[src/rtl/mem_access_stage.sv]
// ---------------------------------------------------------------------------
// mem_access_stage
//
// MEM-stage load/store unit. Takes the EX/MEM register outputs (ALU result as
// the effective address, load/store control, store data) and runs one access
// on a multi-cycle req/ack data-memory port. The pipeline is stalled while the
// access is outstanding. Handles byte/half/word lane steering, load sign/zero
// extension, alignment checking and an ack-timeout bus error.
//
// Ports
//   clk, rst        clock (rising edge), synchronous active-high reset
//   mem_read_M      load in MEM
//   mem_write_M     store in MEM (wins over mem_read_M)
//   size_M          00 byte, 01 half, 10 word, 11 reserved (always misaligned)
//   unsigned_M      1: zero-extend loads, 0: sign-extend
//   overflow_M      ALU overflow, suppresses the access
//   addr_M          effective address
//   store_data_M    store data (rt)
//   dmem_req/we/addr/be/wdata   registered memory request
//   dmem_rdata, dmem_ack        memory response (rdata valid with ack)
//   load_data, load_valid       registered load result and one-cycle pulse
//   stall_M         combinational stall for PC, IF/ID, ID/EX, EX/MEM
//   addr_err        one-cycle pulse, misaligned access
//   bus_err         one-cycle pulse, no ack within MAX_WAIT cycles
// ---------------------------------------------------------------------------
module mem_access_stage #(
    parameter int unsigned DW       = 32,
    parameter int unsigned MAX_WAIT = 16
) (
    input  logic          clk,
    input  logic          rst,
    input  logic          mem_read_M,
    input  logic          mem_write_M,
    input  logic [1:0]    size_M,
    input  logic          unsigned_M,
    input  logic          overflow_M,
    input  logic [DW-1:0] addr_M,
    input  logic [DW-1:0] store_data_M,
    output logic          dmem_req,
    output logic          dmem_we,
    output logic [DW-1:0] dmem_addr,
    output logic [3:0]    dmem_be,
    output logic [DW-1:0] dmem_wdata,
    input  logic [DW-1:0] dmem_rdata,
    input  logic          dmem_ack,
    output logic [DW-1:0] load_data,
    output logic          load_valid,
    output logic          stall_M,
    output logic          addr_err,
    output logic          bus_err
);

    // Wide enough to hold MAX_WAIT-1 with headroom.
    localparam int unsigned CW = $clog2(MAX_WAIT + 1);

    typedef enum logic [1:0] {
        StIdle,
        StBusy,
        StDone
    } state_e;

    state_e        state_q, state_d;
    logic [CW-1:0] cnt_q, cnt_d;

    logic          req_q, req_d;
    logic          we_q, we_d;
    logic [DW-1:0] addr_q, addr_d;
    logic [3:0]    be_q, be_d;
    logic [DW-1:0] wdata_q, wdata_d;
    logic [DW-1:0] load_data_q, load_data_d;
    logic          load_valid_q, load_valid_d;
    logic          addr_err_q, addr_err_d;
    logic          bus_err_q, bus_err_d;

    // Access attributes captured at request time so the load result does not
    // depend on the EX/MEM register staying frozen.
    logic [1:0]    size_q, size_d;
    logic          uns_q, uns_d;
    logic [1:0]    off_q, off_d;

    logic          op;
    logic          aligned;
    logic [3:0]    be_new;
    logic [DW-1:0] wdata_new;
    logic [7:0]    rd_byte;
    logic [15:0]   rd_half;
    logic [DW-1:0] rd_ext;

    assign op = (mem_read_M | mem_write_M) & ~overflow_M;

    // Alignment, byte enables and store-lane replication for the new access.
    always_comb begin
        aligned   = 1'b0;
        be_new    = 4'b0000;
        wdata_new = store_data_M;
        unique case (size_M)
            2'b00: begin
                aligned   = 1'b1;
                be_new    = 4'b0001 << addr_M[1:0];
                wdata_new = {4{store_data_M[7:0]}};
            end
            2'b01: begin
                aligned   = ~addr_M[0];
                be_new    = addr_M[1] ? 4'b1100 : 4'b0011;
                wdata_new = {2{store_data_M[15:0]}};
            end
            2'b10: begin
                aligned   = (addr_M[1:0] == 2'b00);
                be_new    = 4'b1111;
                wdata_new = store_data_M;
            end
            2'b11: begin
                aligned   = 1'b0;
                be_new    = 4'b0000;
                wdata_new = store_data_M;
            end
        endcase
    end

    // Lane extraction and extension of the returned read data.
    assign rd_byte = dmem_rdata[{off_q, 3'b000} +: 8];
    assign rd_half = off_q[1] ? dmem_rdata[31:16] : dmem_rdata[15:0];

    always_comb begin
        rd_ext = dmem_rdata;
        unique case (size_q)
            2'b00:   rd_ext = uns_q ? {24'b0, rd_byte} : {{24{rd_byte[7]}}, rd_byte};
            2'b01:   rd_ext = uns_q ? {16'b0, rd_half} : {{16{rd_half[15]}}, rd_half};
            default: rd_ext = dmem_rdata;
        endcase
    end

    // Next-state and combinational outputs.
    always_comb begin
        state_d      = state_q;
        cnt_d        = cnt_q;
        req_d        = req_q;
        we_d         = we_q;
        addr_d       = addr_q;
        be_d         = be_q;
        wdata_d      = wdata_q;
        size_d       = size_q;
        uns_d        = uns_q;
        off_d        = off_q;
        load_data_d  = load_data_q;
        load_valid_d = 1'b0;
        addr_err_d   = 1'b0;
        bus_err_d    = 1'b0;
        stall_M      = 1'b0;

        case (state_q)
            StIdle: begin
                if (op) begin
                    if (!aligned) begin
                        // Faulting access never reaches the memory port.
                        addr_err_d = 1'b1;
                    end else begin
                        stall_M = 1'b1;
                        req_d   = 1'b1;
                        we_d    = mem_write_M;
                        addr_d  = {addr_M[DW-1:2], 2'b00};
                        be_d    = be_new;
                        wdata_d = wdata_new;
                        size_d  = size_M;
                        uns_d   = unsigned_M;
                        off_d   = addr_M[1:0];
                        cnt_d   = '0;
                        state_d = StBusy;
                    end
                end
            end
            StBusy: begin
                stall_M = 1'b1;
                cnt_d   = cnt_q + CW'(1);
                // Ack is checked first so an ack on the timeout cycle wins.
                if (dmem_ack) begin
                    req_d = 1'b0;
                    if (!we_q) begin
                        load_data_d  = rd_ext;
                        load_valid_d = 1'b1;
                    end
                    state_d = StDone;
                end else if (cnt_q == CW'(MAX_WAIT - 1)) begin
                    req_d     = 1'b0;
                    bus_err_d = 1'b1;
                    state_d   = StDone;
                end
            end
            StDone: begin
                // Pipeline advances on this edge; the instruction still sitting
                // in EX/MEM has completed and must not be reissued.
                state_d = StIdle;
            end
            default: begin
                state_d = StIdle;
            end
        endcase
    end

    always_ff @(posedge clk) begin
        if (rst) begin
            state_q      <= StIdle;
            cnt_q        <= '0;
            req_q        <= 1'b0;
            we_q         <= 1'b0;
            addr_q       <= '0;
            be_q         <= 4'b0000;
            wdata_q      <= '0;
            size_q       <= 2'b00;
            uns_q        <= 1'b0;
            off_q        <= 2'b00;
            load_data_q  <= '0;
            load_valid_q <= 1'b0;
            addr_err_q   <= 1'b0;
            bus_err_q    <= 1'b0;
        end else begin
            state_q      <= state_d;
            cnt_q        <= cnt_d;
            req_q        <= req_d;
            we_q         <= we_d;
            addr_q       <= addr_d;
            be_q         <= be_d;
            wdata_q      <= wdata_d;
            size_q       <= size_d;
            uns_q        <= uns_d;
            off_q        <= off_d;
            load_data_q  <= load_data_d;
            load_valid_q <= load_valid_d;
            addr_err_q   <= addr_err_d;
            bus_err_q    <= bus_err_d;
        end
    end

    assign dmem_req   = req_q;
    assign dmem_we    = we_q;
    assign dmem_addr  = addr_q;
    assign dmem_be    = be_q;
    assign dmem_wdata = wdata_q;
    assign load_data  = load_data_q;
    assign load_valid = load_valid_q;
    assign addr_err   = addr_err_q;
    assign bus_err    = bus_err_q;

endmodule

[config.mk]
export PLATFORM = asap7
export DESIGN_NAME = mem_access_stage
export DESIGN_NICKNAME = d
export VERILOG_FILES = /design/src/rtl/mem_access_stage.sv
export SDC_FILE = /design/constraint.sdc
export NUM_CORES = 1
export LEC_CHECK = 0
export ABC_AREA = 1
export ABC_CLOCK_PERIOD_IN_PS = 220
export BUFFER_PORTS_ARGS = -buffer_cell BUFx2_ASAP7_75t_R
export CORE_UTILIZATION = 40
export CORNER = BC
export DETAILED_ROUTE_END_ITERATION = 7
export GPL_ROUTABILITY_DRIVEN = 0
export HOLD_SLACK_MARGIN = 5.0
export PLACE_DENSITY = 0.63
export SYNTH_ARGS = -nofsm -noshare
export SYNTH_HDL_FRONTEND = slang
export SYNTH_SLANG_ARGS = --single-unit
[constraint.sdc]
# times in ps, capacitances in fF
create_clock -name clk -period 220 [get_ports clk]
set_input_delay 44 -clock clk [delete_from_list [all_inputs] [get_ports clk]]
set_output_delay 44 -clock clk [all_outputs]
set_load 1 [all_outputs]
== After elaboration in Yosys (flattened, before gate mapping) ==
Index checks and enable logic that the tools add are counted.
W data, S select, Z words.
Cells by class
  multiplexer cells: 27
  bitwise gates (word level): 9
  reductions and logical operators: 14
  shift operators: 2
  add/subtract/negate cells: 1
  equal/unequal tests: 9
Operator list (number)
  $pmux W32 S3: 1
  $mux W32: 2
  $pmux W32 S2: 1
  $shiftx A32 B6 Y8: 1
  $mux W16: 1
  $pmux W4 S4: 1
  $reduce_and A3 Y1: 4
  $mux W5: 2
  $pmux W5 S2: 1
  $mux W1: 9
  $reduce_or A3 Y1: 3
  $logic_not A2 Y1: 4
  $mux W2: 4
  $not A1 Y1: 7
  $eq A2 B1 Y1 const B: 3
  $add A5 B1 Y5 const B: 1
  $eq A5 B4 Y1 const B: 1
  $eq A2 B2 Y1 const B: 2
  $mux W4: 1
  $ne A2 B2 Y1 const B: 2
  $pmux W1 S2: 2
  $pmux W1 S4: 1
  $pmux W2 S2: 1
  $reduce_and A4 Y1: 1
  other kinds (6): 6
Word-level totals
  input bits: 105
  register bits: 115
  word-level logic and storage cells: 76

== Logic depth before layout (Yosys ltp) ==
Gate-level depths: netlist of run 1.
  word-level depth: 5
  gate-level depth with buffers: 9
  depth with buffers taken out: 7

== Least setup slack after synthesis of run 1 ==
No wires, ideal clock.
  kind: reg2reg
  start point: register size_q[0]
  end point: register load_data_q[22], in the netlist load_data[22]
  stages on the path, launching flop included: 8
  data arrival time: 174.5 ps
  setup slack: 34.6 ps
  period minus slack after synthesis: 185.4 ps
  library setup time: 10.9 ps
  cell sequence: DFFHQNx1 NAND2x2 NOR2x2 NAND2x2 NAND2x2 OAI21x1 BUFx6f AOI21x1
On the way
  longest elaborated chain between the ends: 2
  elaborated cells between the ends (all ways): 3
  classes of those cells: 1 x eq/ne; 1 x mux; 1 x reduce/logical
RTL lines
  from (decl): RTL line 77  | logic [1:0] size_q, size_d;
  from (signal assigned): RTL line 224  | size_q <= size_d;
  $eq A2 B1 Y1 or $logic_not A2 Y1 (tied branches): RTL line 126  | unique case (size_q)
  $pmux W32 S2 *: RTL line 126
  to (signal assigned): RTL line 227  | load_data_q <= load_data_d;
  to (decl): RTL line 70  | logic [DW-1:0] load_data_q, load_data_d;
Every way passes the cells marked *; elsewhere a longest branch is shown, timed or not.
A chain may end at the register's enable or synchronous reset.

== Final worst setup path of run 1 ==
  start point: register state_q[0]
  end point: output stall_M
On the way
  longest elaborated chain between the ends: 2
  elaborated cells between the ends (all ways): 3
  classes of those cells: 1 x eq/ne; 1 x mux; 1 x reduce/logical
RTL lines
  from (decl): RTL line 62  | state_e state_q, state_d;
  from (signal assigned): RTL line 202  | state_q <= StIdle;
  from (signal assigned): RTL line 217  | state_q <= state_d;
  $eq A2 B1 Y1 or $logic_not A2 Y1 (tied branches): RTL line 151  | case (state_q)
  $pmux W1 S2 *: RTL line 151
  to (decl): RTL line 48  | output logic stall_M,
Marks and branches as above.

==> results.yml, run 1 <==
outcome:
  status: "finished, final reports clean"
grt:
  grt_first_pass_wirelength_um: 3410
  grt_pass1_vias: 7014
  grt_max_degree: 51
  grt_use_total_pct: 9.25
  overflow: 0
final_layout:
  nNetsFinal: 1123
  multi_input_area_um2: 45.8
  area_growth_pct: 32.8
  n_antenna_cell: 0
  final_common_cell: "BUFx2"
  final_cell_mix: "282 x BUFx2, 128 x INVx1, 115 x AOI21x1, 115 x DFFHQNx1, 70 x OAI21x1"
  final_cell_area_um2: 119
  final_cells: 1141
  drive_gt1_share_pct: 39.0
  fill_cells: 1246
  seqCellArea_um2: 33.5
clocking:
  htreeDepth: 4
  cts.sinks: 115
  clk_latency_ps: 62
  cts_tree: "built"
  root_buffer: "BUFx4"
  clkTransAtPathRegs_ps: 13
  numCtsBuffers: 17
  clockBufferDepth: 2
sta:
  worst_pin_slew_ps: 73.5
  rsz0062_at_grt: "true"
  worst_clock_skew_ps: 3.54
  drv_slew: 0
  fin_crit_sh_pct: 97.2
  period_needed_ps: 214
  setup_viol: 0
  slew_headroom_pct: 77.0
  hold_violations: 0
  max_freq_ghz: 4.68
  worst_slack_ps: 6.22
drt:
  dr.first_iter.drc_count: 165
  m3_length_um: 969
  vias: 7212
  wirelength_um: 2160
  viasPerCell: 6.32
  drc: 0
  wl_m2_um: 853
  wl_m4_um: 258
  highest_layer: "M5"
  ant_nets: 0
  firstDrtPassIters: 4
  post_drt_wl_per_cell_um: 1.89
worst_setup_path:
  path_max_fanout: 3
  crit_path_start_kind: "flop"
  worstPathRequired_ps: 176
  end_kind: "primary output"
  critical_path_class: "reg -> out"
  cp.arrival_ps: 170
power:
  peakVddDrop_mv: 6.58
  leakage_nw: 69.3
  p_total_mw: 2.24
  pwr_density_cell_mw_per_mm2: 18800
synth:
  ys_warn_count: 1
  synth-seq-cells: 115
  seq_area_frac_synth_pct: 37.5
  synth_area_per_cell_um2: 0.122
  ys_types: 28
  synth_area_um2: 89.3
  ys_async_sr_fraction_pct: 0
  ys.flop_type: "DFFHQNx1"
  syn_inst: 733
placed_design:
  place_ws_ps: 16.9
  place_area_um2: 107
  dpl.cell_count: 1029
  portBuffers: 208
  hpwlAfterDp_um: 1650
run:
  maxCapViolCount: 0
die:
  num_rows: 55
  die_height_um: 16.9
  die_w_um: 16.9
  pin_count: 211
  initial_utilization_pct: 40.4
  dieArea_um2: 287
  core_area_um2: 221
min_path:
  hold_path_class: "in -> reg"
[worst paths after layout]
check	startpoint	to	slack (ps)	cells past startpoint
worst max-delay path	state_q[0]$_SDFFE_PP0P_	stall_M	6	5
worst min register to register	dmem_addr[2]$_SDFFE_PP0P_	dmem_addr[2]$_SDFFE_PP0P_	36	1
worst max register to register	state_q[0]$_SDFFE_PP0P_	dmem_addr[5]$_SDFFE_PP0P_	21	7
worst min-delay path	addr_M[9]	dmem_addr[9]$_SDFFE_PP0P_	7	4
[registers in the layout, summed over array words and instances (netlist names), 2 cells and up]
name        cells
dmem_addr      30
off_q           2
size_q          2
dmem_be         4
dmem_wdata     32
load_data      32
state_q         2
cnt_q           5
[critical path, stage by stage (launching register included)]
cell      delay, ps
DFFHQNx1         43
NAND2x1          18
NOR2x2           10
AOI21x1          12
INVx1             9
BUFx3            14
[Yosys cell counts (5+ instances only)]
cell | number | area [µm²]
NAND2x2 | 7 | 1.02
OAI21x1 | 70 | 8.16
AO21x1 | 69 | 6.04
NAND2x1 | 51 | 4.46
AND3x1 | 18 | 1.57
NOR2x1 | 37 | 3.24
AO22x1 | 5 | 0.656
OA21x2 | 11 | 1.12
BUFx2 | 30 | 2.19
AOI22x1 | 7 | 1.02
BUFx3 | 15 | 1.31
INVx1 | 129 | 5.64
AOI211x1 | 11 | 1.92
AND2x2 | 26 | 2.27
AOI21x1 | 115 | 13.4
DFFHQNx1 | 115 | 33.5
[where the power goes]
part           switching (mW)  internal, mW  leakage, nW  total, mW
sequential             0.0330         0.853         18.8      0.886
combinational           0.243         0.197         46.0      0.440
clock                   0.418         0.491         4.47      0.910
[metrics by stage]
stage	TNS [ps]	utilization (%)	hold slack [ps]
after CTS	-2.81	53.3	5.04
after global placement	0	48.3	36.0
final	0	53.6	6.90
after global routing	-1.41	53.6	5.04
after detailed placement	0	48.3	36.1
after floorplan	0	-	35.1
[cell families after synthesis]
logic type | count (synthesis) | share of synthesized area (%)
AO/OA/AOI/OAI | 289 | 36.3
buffers and inverters | 184 | 11.4
AND/OR/NAND/NOR | 144 | 14.7
flip-flops | 115 | 37.5
other | 1 | 0.0490
[final cells by class]
type,count,area share (%)
timing repair buffer,316,20.5
sequential,115,28.3
multi-input combinational,433,38.6
inverter,133,5.01
tap,110,2.70
tie,2,0.0737
clock inverter,14,1.94
clock buffer,18,2.94
[per-layer routing]
metal / vias up / track usage (%)
M1: 2930 / -
M2: 3766 / 21.0
M3: 421 / 17.3
M4: 95 / 4.85
M5: 0 / 2.36
M6: 0 / 0
M7: - / 0
[repair_timing]
item,CTS,global route
resized for setup,3,0
setup buffers,4,1
endpoints found under the hold margin,65,9
pin swaps,3,0
hold buffers,66,9
setup endpoints to repair,1,1
Note: power is estimated with default switching activity, not from simulation.
==> inputs of run 2 (changes only) <==
--- a/config.mk
+++ b/config.mk
@@ -5,15 +5,15 @@
 export SDC_FILE = /design/constraint.sdc
 export NUM_CORES = 1
 export LEC_CHECK = 0
-export ABC_AREA = 1
 export ABC_CLOCK_PERIOD_IN_PS = 220
 export BUFFER_PORTS_ARGS = -buffer_cell BUFx2_ASAP7_75t_R
 export CORE_UTILIZATION = 40
 export CORNER = BC
 export DETAILED_ROUTE_END_ITERATION = 7
 export GPL_ROUTABILITY_DRIVEN = 0
+export GPL_TIMING_DRIVEN = 0
 export HOLD_SLACK_MARGIN = 5.0
-export PLACE_DENSITY = 0.63
+export PLACE_DENSITY_LB_ADDON = 0.08
 export SYNTH_ARGS = -nofsm -noshare
 export SYNTH_HDL_FRONTEND = slang
 export SYNTH_SLANG_ARGS = --single-unit
==> results.yml, run 2 <==
outcome:
  status: "finished, final reports clean"
synth:
  synth-simple-area-share_pct: 10.6
  ys_warn_count: 1
  synth_commonest_cells: "118 x AO21x1, 118 x INVx1, 115 x DFFHQNx1, 79 x OA211x2, 46 x BUFx2"
  synth_area_um2: 83.0
  ys.flop_type: "DFFHQNx1"
  ys_async_sr_fraction_pct: 0
  seq_area_frac_synth_pct: 40.4
  synth_top_area_cell: "DFFHQNx1"
  synthAdderAreaFrac_pct: 0
  synth_comb_area_leader: "compound AO/OA/AOI/OAI gates"
  ys_types: 28
  synth_compound_area_share_pct: 37.3
  synthTopCellsByArea: "DFFHQNx1 40%, AO21x1 12%, OA211x2 11%"
  synth-seq-cells: 115
  synth_area_per_cell_um2: 0.125
  synth.top_cell.area_share_pct: 40.4
  syn_inst: 665
  synth_xor_area_share_pct: 0
clocking:
  clockBufferDepth: 2
  clk_latency_ps: 60
  numCtsBuffers: 17
  root_buffer: "BUFx4"
  clkTransAtPathRegs_ps: 11
  cts_tree: "built"
  htreeDepth: 4
  cts.sinks: 115
grt:
  overflow: 0
  grt_use_total_pct: 10.4
  grt_first_pass_wirelength_um: 3530
  grt_max_degree: 17
  grt_pass1_vias: 7081
worst_setup_path:
  critical_path_class: "reg -> out"
  crit_path_start_kind: "flop"
  cp.arrival_ps: 170
  end_kind: "primary output"
  path_max_fanout: 5
  worstPathRequired_ps: 176
drt:
  wl_m2_um: 895
  ant_nets: 0
  vias: 7201
  m3_length_um: 1030
  dr.first_iter.drc_count: 132
  post_drt_wl_per_cell_um: 2.16
  firstDrtPassIters: 4
  wl_m4_um: 253
  viasPerCell: 6.76
  wirelength_um: 2310
  drc: 0
sta:
  setup_viol: 0
  worst_clock_skew_ps: 3.07
  drv_slew: 0
  max_freq_ghz: 4.68
  worst_pin_slew_ps: 65.2
  slew_headroom_pct: 79.6
  hold_violations: 0
  hold_slack_ps: 7.73
  period_needed_ps: 214
  fin_crit_sh_pct: 97.2
final_layout:
  final_cell_area_um2: 112
  drive_gt1_share_pct: 51.6
  final_common_cell: "BUFx2"
  nNetsFinal: 1052
  area_growth_pct: 34.7
  final_cells: 1066
  final_cell_mix: "302 x BUFx2, 117 x AO21x1, 116 x INVx1, 115 x DFFHQNx1, 79 x OA211x2"
  n_antenna_cell: 0
placed_design:
  hpwlAfterDp_um: 1770
  dpl.cell_count: 977
  portBuffers: 205
  place_area_um2: 101
power:
  pwr_density_cell_mw_per_mm2: 22500
  peakVddDrop_mv: 6.03
  leakage_nw: 69.5
die:
  dieArea_um2: 269
  core_area_um2: 206
  pin_count: 211
  initial_utilization_pct: 40.4
  die_height_um: 16.4
  die_w_um: 16.4
  num_rows: 53
min_path:
  hold_path_class: "in -> reg"
run:
  maxCapViolCount: 0
run 2: through the flow:
| step | setup slack [ps] | utilization (%) | setup TNS (ps) | power (mW) |
|---|---|---|---|---|
| 3_3_place_gp | 1.27 | 49.2 | 0 | 1.37 |
| 4_1_cts | -0.430 | 54.2 | -0.430 | 2.52 |
| 6_report | 6.21 | 54.4 | 0 | 2.51 |
| 3_5_place_dp | -0.360 | 49.2 | -1.28 | 1.37 |
| 2_1_floorplan | 24.0 | - | 0 | 1.23 |
| 5_1_grt | -0.133 | 54.4 | -0.133 | 2.57 |
run 2: layer usage:
metal	GRT usage [%]	up-vias
M6	0	0
M1	-	2841
M7	0	-
M3	19.4	455
M5	3.97	2
M2	23.4	3774
M4	4.22	129
run 2: layout make-up:
type                    count  area, µm²
clock buffers              25       5.77
plain buffers              56       4.34
fillers                  1093       93.7
repair buffers            264       19.3
inverters                 119       5.26
tie cells                   2     0.0875
well taps                 106       3.09
flip-flops and latches    115       33.5
multi-input cells         372       39.8
clock inverters             7      0.569
run 2: cells by family after synthesis:
group,Yosys count
AND/OR/NAND/NOR,99
AO/OA/AOI/OAI,273
buffers and inverters,177
flip-flops,115
other,1
run 2: what timing repair did:
item / 4_1_cts / 5_1_grt
pin swaps: 3 / 1
hold endpoints to repair: 50 / 4
resized for setup: 7 / 1
setup buffers: 3 / 3
hold buffers: 49 / 4
setup endpoints to repair: 1 / 9
run 2: path summary, 6_finish.rpt:
kind	start	end	slack (ps)	cells after the start
max	state_q[0]$_SDFFE_PP0P_	stall_M	6	4
min	store_data_M[6]	dmem_wdata[6]$_SDFFE_PP0P_	8	2
max reg2reg	state_q[1]$_SDFFE_PP0P_	load_data[22]$_SDFFE_PP0P_	15	8
min reg2reg	load_data[28]$_SDFFE_PP0P_	load_data[28]$_SDFFE_PP0P_	43	1
run 2: worst max-delay path, stage by stage, from the launching register on:
cell and delay, ps:
DFFHQNx1 44, INVx2 12, AND2x4 18, AO21x2 20, BUFx3 14
run 2: report_power, final:
group | leakage (nW) | switching [mW] | internal (mW)
combinational | 44.7 | 0.230 | 0.261
clock | 6.03 | 0.370 | 0.765
sequential | 18.8 | 0.0205 | 0.865
total | 69.5 | 0.621 | 1.89
==> inputs of run 3 (changes only) <==
--- a/config.mk
+++ b/config.mk
@@ -13,7 +13,7 @@
 export GPL_ROUTABILITY_DRIVEN = 0
 export GPL_TIMING_DRIVEN = 0
 export HOLD_SLACK_MARGIN = 5.0
-export PLACE_DENSITY_LB_ADDON = 0.08
+export PLACE_DENSITY = 0.66
 export SYNTH_ARGS = -nofsm -noshare
 export SYNTH_HDL_FRONTEND = slang
 export SYNTH_SLANG_ARGS = --single-unit
==> results.yml, run 3 (synthesis gave the netlist of run 2 again) <==
min_path:
  hold_depth: 2
  hold-path-endpoint: "dmem_wdata[2]$_SDFFE_PP0P_"
  min-delay-start: "store_data_M[2]"
  hold_path_class: "in -> reg"
run:
  maxCapViolCount: 0
clocking:
  clkTransAtPathRegs_ps: 11
  clockBufferDepth: 2
  numCtsBuffers: 17
  root_buffer: "BUFx4"
  cts.sinks: 115
  cts_tree: "built"
  clk_latency_ps: 61
  htreeDepth: 4
power:
  power.net_switching_uw: 598
  clkPwrFrac_pct: 45.7
  leakage_nw: 70.3
  pwr_density_cell_mw_per_mm2: 22500
  p_sw_share_pct: 23.6
  peakVddDrop_mv: 6.66
  seq_power_share_pct: 34.9
  intPower_mw: 1.94
  share_comb_of_total_power_pct: 19.4
  p_total_mw: 2.54
die:
  core_area_um2: 206
  die_height_um: 16.4
  pin_count: 211
  initial_utilization_pct: 40.4
  dieArea_um2: 269
  num_rows: 53
  die_w_um: 16.4
placed_design:
  place_area_um2: 101
  portBuffers: 205
  hpwlAfterDp_um: 1670
worst_setup_path:
  r2r-start: "off_q[1]$_SDFFE_PP0P_"
  rr_worst_depth: 6
  critPathMaxStageDelay_ps: 46
  rrSetupSlack_ps: 20
  critical_path_class: "reg -> out"
  crit_path_start_kind: "flop"
  path_cells: "INVx2 -> AND2x4 -> AO21x2 -> BUFx3"
  critPathSlowestCell: "DFFHQNx1"
  cp.arrival_ps: 173
  end_kind: "primary output"
  worstPathRequired_ps: 176
  r2r-end: "load_data[10]$_SDFFE_PP0P_"
  path_max_fanout: 6
final_layout:
  nNetsFinal: 1059
  drive_gt1_share_pct: 51.9
  n_antenna_cell: 0
  final_common_cell: "BUFx2"
  final_cell_mix: "309 x BUFx2, 117 x INVx1, 117 x AO21x1, 114 x DFFHQNx1, 79 x OA211x2"
  area_growth_pct: 35.6
  final_cell_area_um2: 113
drt:
  drc: 0
  post_drt_wl_per_cell_um: 2.09
  dr.first_iter.drc_count: 153
  ant_nets: 0
  viasPerCell: 6.74
  firstDrtPassIters: 4
  vias: 7235
  wirelength_um: 2240
sta:
  drv_slew: 0
  setup_viol: 0
  worst_clock_skew_ps: 3.29
  worst_pin_slew_ps: 64.9
  hold_violations: 0
  rsz0062_at_grt: "true"
  max_freq_ghz: 4.60
  slew_headroom_pct: 79.7
  period_needed_ps: 217
  fin_crit_sh_pct: 98.8
outcome:
  status: "finished, final reports clean"
grt:
  grt_pass1_vias: 6860
  grt_use_total_pct: 9.99
  grt_max_degree: 17
  overflow: 0
  grt_first_pass_wirelength_um: 3370
## run 3: cell types whose count changed in the layout (fill, tap and decap cells not counted)
cell      change
BUFx12        +1
BUFx2         +7
BUFx3         +2
BUFx4f        +1
BUFx6f        +1
DFFHQNx1      -1
DFFHQNx2      +1
INVx1         +1
INVx2         -1
INVx3         -3
INVx5         -2
## run 3: power groups by stage
stage | Combinational [mW] | Clock [mW] | Sequential, mW
after floorplan | 0.322 | 0 | 0.906
final | 0.492 | 1.16 | 0.886
after detailed placement | 0.463 | 0 | 0.909
after global placement | 0.462 | 0 | 0.909
after CTS | 0.490 | 1.17 | 0.886
after global routing | 0.515 | 1.19 | 0.888
## run 3: layout make-up
class	instances	area (µm²)
clock buffer	30	6.34
sequential	115	33.5
timing repair buffer	271	20.0
inverter	119	5.25
tie	2	0.0875
tap	106	3.09
multi-input combinational	372	39.8
clock inverter	2	0.146
buffer	56	4.34
fill	1133	93.0
## run 3: worst max path at each step
stage / startpoint / endpoint / cells past startpoint
final: state_q[0]$_SDFFE_PP0P_ / stall_M / 4
after global routing: state_q[0]$_SDFFE_PP0P_ / stall_M / 4
after CTS: state_q[0]$_SDFFE_PP0P_ / stall_M / 4
after detailed placement: size_M[1] / dmem_wdata[11]$_SDFFE_PP0P_ / 8
after global placement: size_M[1] / dmem_wdata[11]$_SDFFE_PP0P_ / 8
after floorplan: size_M[1] / dmem_wdata[10]$_SDFFE_PP0P_ / 8
## run 3: per-stage QoR
stage          cells  setup TNS (ps)  setup slack, ps  util [%]  hold slack (ps)
3_5_place_dp     977           -4.16           -0.724      49.2             42.0
3_3_place_gp     977               0            0.361      49.2             42.1
5_1_grt         1073           -1.71            -1.71      54.8             5.19
6_report        1073               0             2.55      54.8             7.34
4_1_cts         1064           -1.14            -1.14      54.4             5.05
2_1_floorplan    666               0             24.0         -             40.5
## run 3: repair_timing
action | 4_1_cts | 5_1_grt
endpoints found under the hold margin | 53 | 5
setup buffers | 4 | 5
setup endpoints to repair | 1 | 11
pin swaps | 2 | 3
resized for setup | 8 | 0
hold buffers | 52 | 5
## run 3: per-layer routing
metal  up-vias  track usage, %  routed length [µm]
M1        2855               -                   -
M6           0               0                   0
M4         137            4.62                 240
M3         480            18.8                1010
M2        3763            22.2                 873
M5           0            3.57                 113
M7           -               0                   0
## run 3: critical path: cells and delay by family (launching register included)
family	cells	cell delay (ps)
flops	1	46
buf+inv	2	26
compound gates	1	20
simple gates	1	18
